**src/rtl/pkt_cntr_event_gen.sv**
```systemverilog
// Packet pipeline monitor: 2-entry skid buffer plus framing tracker
// that emits counter update/decrement pulses for generic_cntr_regs.
module pkt_cntr_event_gen #(
    parameter int DATA_WIDTH    = 64,
    parameter int CTRL_WIDTH    = DATA_WIDTH / 8,
    parameter int MIN_PKT_WORDS = 8
) (
    input  logic                  clk,
    input  logic                  reset,
    input  logic [DATA_WIDTH-1:0] in_data,
    input  logic [CTRL_WIDTH-1:0] in_ctrl,
    input  logic                  in_wr,
    output logic                  in_rdy,
    output logic [DATA_WIDTH-1:0] out_data,
    output logic [CTRL_WIDTH-1:0] out_ctrl,
    output logic                  out_wr,
    input  logic                  out_rdy,
    input  logic                  pkt_consumed,
    output logic [1:0]            updates,
    output logic [1:0]            decrement
);

    typedef struct packed {
        logic [CTRL_WIDTH-1:0] ctrl;
        logic [DATA_WIDTH-1:0] data;
    } word_t;

    typedef enum logic {
        HDR,
        PAYLOAD
    } state_t;

    localparam logic [7:0] MIN_W = 8'(MIN_PKT_WORDS);

    word_t       mem0;
    word_t       mem1;
    word_t       in_word;
    logic [1:0]  count;
    logic [1:0]  count_nxt;
    logic        push;
    logic        pop;
    logic        wr_idx;
    state_t      state;
    logic [7:0]  wcnt;
    logic        head_is_ctrl;
    logic        runt;

    assign in_word = '{ctrl: in_ctrl, data: in_data};
    assign push    = in_wr && in_rdy;
    assign out_wr  = (count != 2'd0) && out_rdy;
    assign pop     = out_wr;

    assign out_data = (count != 2'd0) ? mem0.data : '0;
    assign out_ctrl = (count != 2'd0) ? mem0.ctrl : '0;

    // Slot for an incoming word after the head (possibly) shifts out
    assign wr_idx = (count == 2'd2) || ((count == 2'd1) && !pop);

    always_comb begin
        count_nxt = count;
        unique case (1'b1)
            push && !pop: count_nxt = count + 2'd1;
            pop && !push: count_nxt = count - 2'd1;
            default:      count_nxt = count;
        endcase
    end

    always_ff @(posedge clk) begin
        if (reset) begin
            count  <= 2'd0;
            in_rdy <= 1'b0;
        end else begin
            count  <= count_nxt;
            in_rdy <= (count_nxt < 2'd2);
        end
    end

    always_ff @(posedge clk) begin
        if (push && !wr_idx) begin
            mem0 <= in_word;
        end else if (pop) begin
            mem0 <= mem1;
        end
        if (push && wr_idx) begin
            mem1 <= in_word;
        end
    end

    assign head_is_ctrl = (mem0.ctrl != '0);
    // Final length includes the EOP word itself
    assign runt = ({1'b0, wcnt} + 9'd1) < {1'b0, MIN_W};

    always_ff @(posedge clk) begin
        if (reset) begin
            state     <= HDR;
            wcnt      <= 8'd0;
            updates   <= 2'b00;
            decrement <= 2'b00;
        end else begin
            updates   <= 2'b00;
            decrement <= {1'b0, pkt_consumed};
            if (out_wr) begin
                unique case (state)
                    HDR: begin
                        if (!head_is_ctrl) begin
                            state <= PAYLOAD;
                            wcnt  <= 8'd1;
                        end
                    end
                    PAYLOAD: begin
                        if (!head_is_ctrl) begin
                            if (wcnt < MIN_W) begin
                                wcnt <= wcnt + 8'd1;
                            end
                        end else begin
                            state   <= HDR;
                            wcnt    <= 8'd0;
                            updates <= {runt, 1'b1};
                        end
                    end
                    default: begin
                        state <= HDR;
                        wcnt  <= 8'd0;
                    end
                endcase
            end
        end
    end

endmodule
```
**config.mk**
```make
export PLATFORM = asap7
export DESIGN_NAME = pkt_cntr_event_gen
export DESIGN_NICKNAME = d
export VERILOG_FILES = /design/src/rtl/pkt_cntr_event_gen.sv
export SDC_FILE = /design/constraint.sdc
export NUM_CORES = 1
export LEC_CHECK = 0
export ABC_AREA = 1
export ABC_CLOCK_PERIOD_IN_PS = 670
export BUFFER_PORTS_ARGS = -buffer_cell BUFx2_ASAP7_75t_R
export CAP_MARGIN = 40
export CORE_ASPECT_RATIO = 1.1
export CORE_MARGIN = 1
export CORE_UTILIZATION = 25
export CORNER = TC
export CTS_BUF_LIST = BUFx8_ASAP7_75t_R
export CTS_CLUSTER_DIAMETER = 15
export DETAILED_ROUTE_END_ITERATION = 8
export PLACE_DENSITY = 0.48
export SKIP_CTS_REPAIR_TIMING = 1
export SLEW_MARGIN = 5
export SYNTH_ARGS = -nofsm -noshare
export SYNTH_HDL_FRONTEND = slang
export SYNTH_SLANG_ARGS = --single-unit
export TNS_END_PERCENT = 50
```
**constraint.sdc**
```tcl
# times in ps, capacitances in fF
create_clock -name clk -period 670 [get_ports clk]
set_input_delay 67 -clock clk [delete_from_list [all_inputs] [get_ports clk]]
set_output_delay 67 -clock clk [all_outputs]
set_load 1 [all_outputs]
```
==> run metrics, run 1 <==
final core utilization=0.282; Gate power share=0.483; R2R cell count=5; Syn Std Cell Area=approximately 120 um2; WP data arrival=543 ps; CP Capture Type=register; Critical Path Max Stage Delay=approximately 90 ps; I/O pin cnt=155; Antenna Cells=0; outcome=complete, no violations; Initial Utilization=0.253; clock group share of total power=0.129; Final Routed Wirelength=2.63 mm; IO buf count=153; cell total after placement=about 1.3k; Pwr per Cell Area=between 10,000 and 15,000 nW/um2; Yosys warnings=1; clock-pin slew on the worst setup and hold paths=about 20 ps; largest cells by area after synthesis=DFFHQNx1 37%, NOR2x1 16%, NAND2x1 11%; RSZ-0062 raised after global routing=false; crit path kind=register to register; Setup crit start=count[0]$_SDFFE_PP0P_; synthesized net count=1,116; setup tns final=0 ps; Worst-Skew Late Latency=~68 ps; multi-input logic area=66.3 um2; CTS tree=done; Final nets=1,237; actual slew at the worst max-slew pin=212 ps; switching pwr=around 0.60 mW; CORE AREA=around 500 um2; cell count after synthesis=roughly 1.0k; Register Area=46.4 um2; post-synthesis sequential area ratio=0.372; Distinct cells, synth=30; Most common cell on crit path=AO21x2; Worst path slowest cell=NOR2x2; fillers=2,346; gr ovfl total=0; M4 wire len=159 um; layout cell share with drive strength beyond 1=0.355; Global Route Usage Sum=0.0559; dominant synthesized flop cell=DFFHQNx1; Setup WS pre-CTS=207 ps; Setup-failing EPs final=0; Reg power frac=0.388; Layout Skew=slightly below 6 ps; Avg Cell Area, Syn=0.120 um2; H-tree levels=4; Min Hold Slack=17.5 ps; fin. max-slew vios=0; DR iter-0 viols=146; switching part of the total=0.374; Pleak=120 nW; Yosys top cell by area=DFFHQNx1; Chip Height=between 20 and 30 um; endpoints failing hold=0; Yosys reg bits=159; root buf cell=BUFx8; Worst VDD drop=3.57 mV; FF-to-FF End=mem1[40]$_DFFE_PP_; R2R setup slack=187 ps; ANT nets after route=0; Worst Hold End=decrement[0]$_SDFF_PP0_; async set-reset flop share out of synthesis=0; GPL Wtd Cong=0.517; Die W=23.3 um; Num CTS Buffers=17; Hold Path Cell Cnt=2; DR WL M3=1.19 mm; Cell Chain, Critical Path=XNOR2x1 > AO21x2 > NOR2x2 > BUFx10 > AO21x2; vias post-DR=7,849; fin crit period=483 ps; fin crit share=0.720; final worst slack=~190 ps; WL/cell=1.96 um; Rows=86; first-pass GRT wire length=4.10 mm; Startpoint Class=register; DR vias/cell=5.84; f_max=2070 MHz; maximum number of pins on one net before global-route repair=78; CTS sink count=159; clock tree buffer depth=2; M2 wire length=1.15 mm; Critical Path RT=around 730 ps; Int Power=1.00 mW; Area growth syn-to-layout=11.5%; die area=592 um2; hold_sp=pkt_consumed; Hold WC Path Type=input pin to register; vias in the first global route=7,722; RR Startpoint=count[0]$_SDFFE_PP0P_; CP max FO=75; detailed placement HPWL=1.76 mm; number of iterations in the first detailed-routing pass=3; Synth top area share=0.372; DRC Markers=0; Post-Layout Cell Count=~1.3k; Max-Slew Margin vs Limit=0.336; number of max-cap violations=0
==> per-layer routing <==
layer,vias to the layer above,GRT usage,part of all wire
M2,4062,0.127,0.44
M1,3395,-,-
M4,92,0.0192,0.060
M6,0,0,0
M7,-,0,0
M5,0,0.0245,0.048
M3,300,0.104,0.45
==> worst max path at each step <==
stage	to	depth (start not counted)
5_1_grt	mem1[27]$_DFFE_PP_	6
3_3_place_gp	mem1[10]$_DFFE_PP_	7
2_1_floorplan	mem1[0]$_DFFE_PP_	7
6_report	mem1[40]$_DFFE_PP_	5
4_1_cts	mem1[16]$_DFFE_PP_	7
3_5_place_dp	mem1[16]$_DFFE_PP_	7
==> stage by stage <==
step	area (um2)	power, mW
after global routing	139	1.68
after global placement	134	1.41
after detailed placement	135	1.42
after CTS	139	1.63
final	139	1.61
after floorplan	125	1.33
==> layout make-up <==
| class | count | share of cell area |
|---|---|---|
| multi-input combinational | 725 | 0.477 |
| sequential | 159 | 0.333 |
| timing repair buffer | 166 | 0.0959 |
| tap | 172 | 0.0361 |
| inverter | 90 | 0.0286 |
| clock buffer | 18 | 0.0226 |
| clock inverter | 13 | 0.00650 |
| tie | 1 | 0.000314 |
==> cells by family after synthesis <==
kind of cell,after synthesis,synth area share
flip-flops,159,0.372
other,1,0.000351
XOR/XNOR,5,0.00655
AO/OA/AOI/OAI,93,0.0767
AND/OR/NAND/NOR,627,0.448
buffers and inverters,154,0.0962
==> layout by cell type (no fill, tap or decap), drive strengths merged <==
cell type and instances:
NOR2 231, BUF 184, NAND2 161, DFFHQN 159, AND2 147, INV 103, AND3 74, AO21 74
AOI21 8, OAI21 8, NAND3 6, NOR3 5, XOR2 3, OR3 2, OA211 2, XNOR2 2
OA21 1, AND4 1, TIELO 1
==> flip-flops by register name, summed over array words and instances (netlist names) <==
register,flops
mem0,72
mem1,72
wcnt,8
count,2
updates,2
decrement,1
in_rdy,1
state,1
==> cell usage after synthesis (6+ instances only) <==
master	n
AND2x2	147
NAND3x1	6
DFFHQNx1	159
INVx1	88
BUFx2	40
AO21x1	13
AO21x2	61
AOI21x1	8
AND3x1	74
NAND2x1	158
BUFx12f	14
BUFx6f	7
NOR2x1	230
OAI21x1	8
==> power groups by stage <==
| stage | Sequential, mW | Clock [mW] | Combinational [mW] |
|---|---|---|---|
| final | 0.623 | 0.207 | 0.776 |
| after global routing | 0.631 | 0.222 | 0.832 |
| after CTS | 0.624 | 0.214 | 0.792 |
| after detailed placement | 0.635 | 0 | 0.788 |
| after global placement | 0.635 | 0 | 0.772 |
| after floorplan | 0.628 | 0 | 0.698 |
==> critical path, delay by kind of cell, from the launching register on <==
kind	cells	cell delay, ps
xor+xnor	1	40
buf+inv	1	60
simple gates	1	89
flops	1	80
compound gates	2	143
Note: power is estimated with default switching activity, not from simulation.
==> run 2, diff against run 1 <==
--- a/config.mk
+++ b/config.mk
@@ -6,7 +6,7 @@
 export NUM_CORES = 1
 export LEC_CHECK = 0
 export ABC_AREA = 1
-export ABC_CLOCK_PERIOD_IN_PS = 670
+export ABC_CLOCK_PERIOD_IN_PS = 440
 export BUFFER_PORTS_ARGS = -buffer_cell BUFx2_ASAP7_75t_R
 export CAP_MARGIN = 40
 export CORE_ASPECT_RATIO = 1.1
@@ -16,7 +16,7 @@
 export CTS_BUF_LIST = BUFx8_ASAP7_75t_R
 export CTS_CLUSTER_DIAMETER = 15
 export DETAILED_ROUTE_END_ITERATION = 8
-export PLACE_DENSITY = 0.48
+export PLACE_DENSITY = 0.49
 export SKIP_CTS_REPAIR_TIMING = 1
 export SLEW_MARGIN = 5
 export SYNTH_ARGS = -nofsm -noshare
==> constraint.sdc (replaced) <==
# times in ps, capacitances in fF
create_clock -name clk -period 440 [get_ports clk]
set_input_delay 44 -clock clk [delete_from_list [all_inputs] [get_ports clk]]
set_output_delay 44 -clock clk [all_outputs]
set_load 1 [all_outputs]
==> run 2 against run 1 <==
Worst setup slack worse by 160 ps. Clock skew down 0.20 ps. Critical path depth up 2. Fmax up 18%. Flip-flop and latch count unchanged. Via count up 4.3%. Clock-buffer cell count up 1. Total power up 53%. Clock power up 57%. Global-route usage up 0.20 points. Die area unchanged. Critical path type unchanged.
==> run metrics, run 2 (synthesis results as in run 1) <==
clock group share of total power=0.132 (was 0.129); IO buf count=153 (unchanged); Hold WC Path Type=input pin to register (unchanged); f_max=2440 MHz (was 2070 MHz); fin crit period=410 ps (was 483 ps); Num CTS Buffers=17 (unchanged); crit path kind=register to register (unchanged); CTS tree=done (unchanged); fin. max-slew vios=0 (unchanged); top flop regs=mem0 x72, mem1 x72, wcnt x8 (unchanged); most frequent cells in the layout=230 x NOR2x1, 226 x BUFx2, 159 x DFFHQNx1, 158 x NAND2x1, 147 x AND2x2 (was 230 x NOR2x1, 159 x DFFHQNx1, 158 x NAND2x1, 153 x BUFx2, 147 x AND2x2); Hold Path Cell Cnt=2 (unchanged); cell total after placement=1,320 (was 1,313); Worst Hold End=wcnt[1]$_SDFFE_PP0P_ (was decrement[0]$_SDFF_PP0_); CORE AREA=493 um2 (unchanged); WP data arrival=464 ps (was 543 ps); first-pass GRT wire length=4.13 mm (was 4.10 mm); Die W=23.3 um (unchanged); Rows=86 (unchanged); Setup crit start=count[0]$_SDFFE_PP0P_ (unchanged); number of iterations in the first detailed-routing pass=2 (was 3); Antenna Cells=0 (unchanged); CTS sink count=159 (unchanged); CP bufs+invs=1 (unchanged); clock-pin slew on the worst setup and hold paths=18 ps (was 20 ps); setup tns final=0 ps (unchanged); fillers=2,330 (was 2,346); multi-input logic area=66.3 um2 (unchanged); ANT nets after route=0 (unchanged); Global Route Usage Sum=0.0579 (was 0.0559); DR iter-0 viols=99 (was 146); maximum number of pins on one net before global-route repair=73 (was 78); switching pwr=0.920 mW (was 0.601 mW); number of max-cap violations=0 (unchanged); H-tree levels=4 (unchanged); detailed placement HPWL=1.75 mm (was 1.76 mm); Layout Skew=5.61 ps (was 5.82 ps); Post-Layout Cell Count=1,425 (was 1,344); Initial Utilization=0.253 (unchanged); commonest non-fill, non-tap cell in the layout=NOR2x1 (unchanged); Setup-failing EPs final=0 (unchanged); Final nets=1,317 (was 1,237); actual slew at the worst max-slew pin=168 ps (was 212 ps); CP max FO=72 (was 75); Int Power=1.53 mW (was 1.00 mW); Worst VDD drop=4.34 mV (was 3.57 mV); Pleak=126 nW (was 120 nW); Worst-Skew Late Latency=69 ps (was 68 ps); DRC Markers=0 (unchanged); Final Routed Wirelength=2.72 mm (was 2.63 mm); RR Startpoint=count[0]$_SDFFE_PP0P_ (unchanged); Reg power frac=0.387 (was 0.388); CP Capture Type=register (unchanged); I/O pin cnt=155 (unchanged); Critical Path Max Stage Delay=77 ps (was 89 ps); switching part of the total=0.375 (was 0.374); R2R cell count=7 (was 5); outcome=complete, no violations (unchanged); FF-to-FF End=mem0[62]$_DFFE_PP_ (was mem1[40]$_DFFE_PP_); hold_sp=reset (was pkt_consumed); Cell Chain, Critical Path=XNOR2x1 > AO21x2 > NAND2x2 > AND2x2 > BUFx10 > NAND2x1 > NAND2x1 (was XNOR2x1 > AO21x2 > NOR2x2 > BUFx10 > AO21x2); WL/cell=1.91 um (was 1.96 um); R2R setup slack=30 ps (was 187 ps); Area growth syn-to-layout=16.1% (was 11.5%); CP delay by family, top=simple AND/OR/NAND/NOR gates (was compound AO/OA/AOI/OAI gates); gr ovfl total=0 (unchanged); RSZ-0062 raised after global routing=false (unchanged); Startpoint Class=register (unchanged); DR vias/cell=5.75 (was 5.84); fin crit share=0.932 (was 0.720); Register Area=46.4 um2 (unchanged); Chip Height=25.4 um (unchanged); Gate power share=0.481 (was 0.483); Pwr per Cell Area=17,000 nW/um2 (was 11,500 nW/um2); Worst path slowest cell=DFFHQNx1 (was NOR2x2); root buf cell=BUFx8 (unchanged); layout cell share with drive strength beyond 1=0.394 (was 0.355); die area=592 um2 (unchanged); clock tree buffer depth=2 (unchanged); Max-Slew Margin vs Limit=0.476 (was 0.336); GPL Wtd Cong=0.519 (was 0.517); vias post-DR=8,187 (was 7,849); vias in the first global route=7,676 (was 7,722); endpoints failing hold=0 (unchanged); Critical Path RT=494 ps (was 730 ps); Most common cell on crit path=NAND2x1 (was AO21x2)
[run 2: power groups by stage]
stage	registers, mW	logic (mW)	clock network, mW
after floorplan	0.956	1.06	0
after global placement	0.967	1.18	0
after detailed placement	0.967	1.19	0
after CTS	0.951	1.19	0.337
after global routing	0.961	1.26	0.352
final	0.950	1.18	0.325
[run 2: cell type report]
cell class | instances | area share
tap | 172 | 0.0347
sequential | 159 | 0.320
clock inverter | 13 | 0.00635
multi-input combinational | 725 | 0.458
clock buffer | 19 | 0.0230
tie | 1 | 0.000302
inverter | 90 | 0.0275
timing repair buffer | 246 | 0.130
[run 2: how the worst max path moves through the flow]
stage,end,slack (ps),cells past startpoint
after floorplan,mem1[0]$_DFFE_PP_,154,7
after global placement,mem0[61]$_DFFE_PP_,37,7
after detailed placement,mem0[62]$_DFFE_PP_,39,7
after CTS,mem0[8]$_DFFE_PP_,46,7
after global routing,mem0[62]$_DFFE_PP_,12,7
final,mem0[62]$_DFFE_PP_,30,7
[run 2: per-layer routing]
metal	global-route usage	up-vias	wire, um
M5	0.0248	0	124
M3	0.109	250	1260
M2	0.123	4288	1180
M1	-	3556	-
M7	0	-	0
M4	0.0269	93	158
M6	0	0	0
[run 2: through the flow]
stage	hold WS (ps)	setup slack, ps	utilization	total power, mW	instance area, um2
floorplan	51.0	154	-	2.02	125
global placement	62.9	36.9	0.274	2.15	135
detailed placement	63.1	39.2	0.274	2.15	135
CTS	-11.4	45.9	0.283	2.48	139
global route	4.43	12.2	0.294	2.58	145
finish	11.3	29.8	0.294	2.46	145
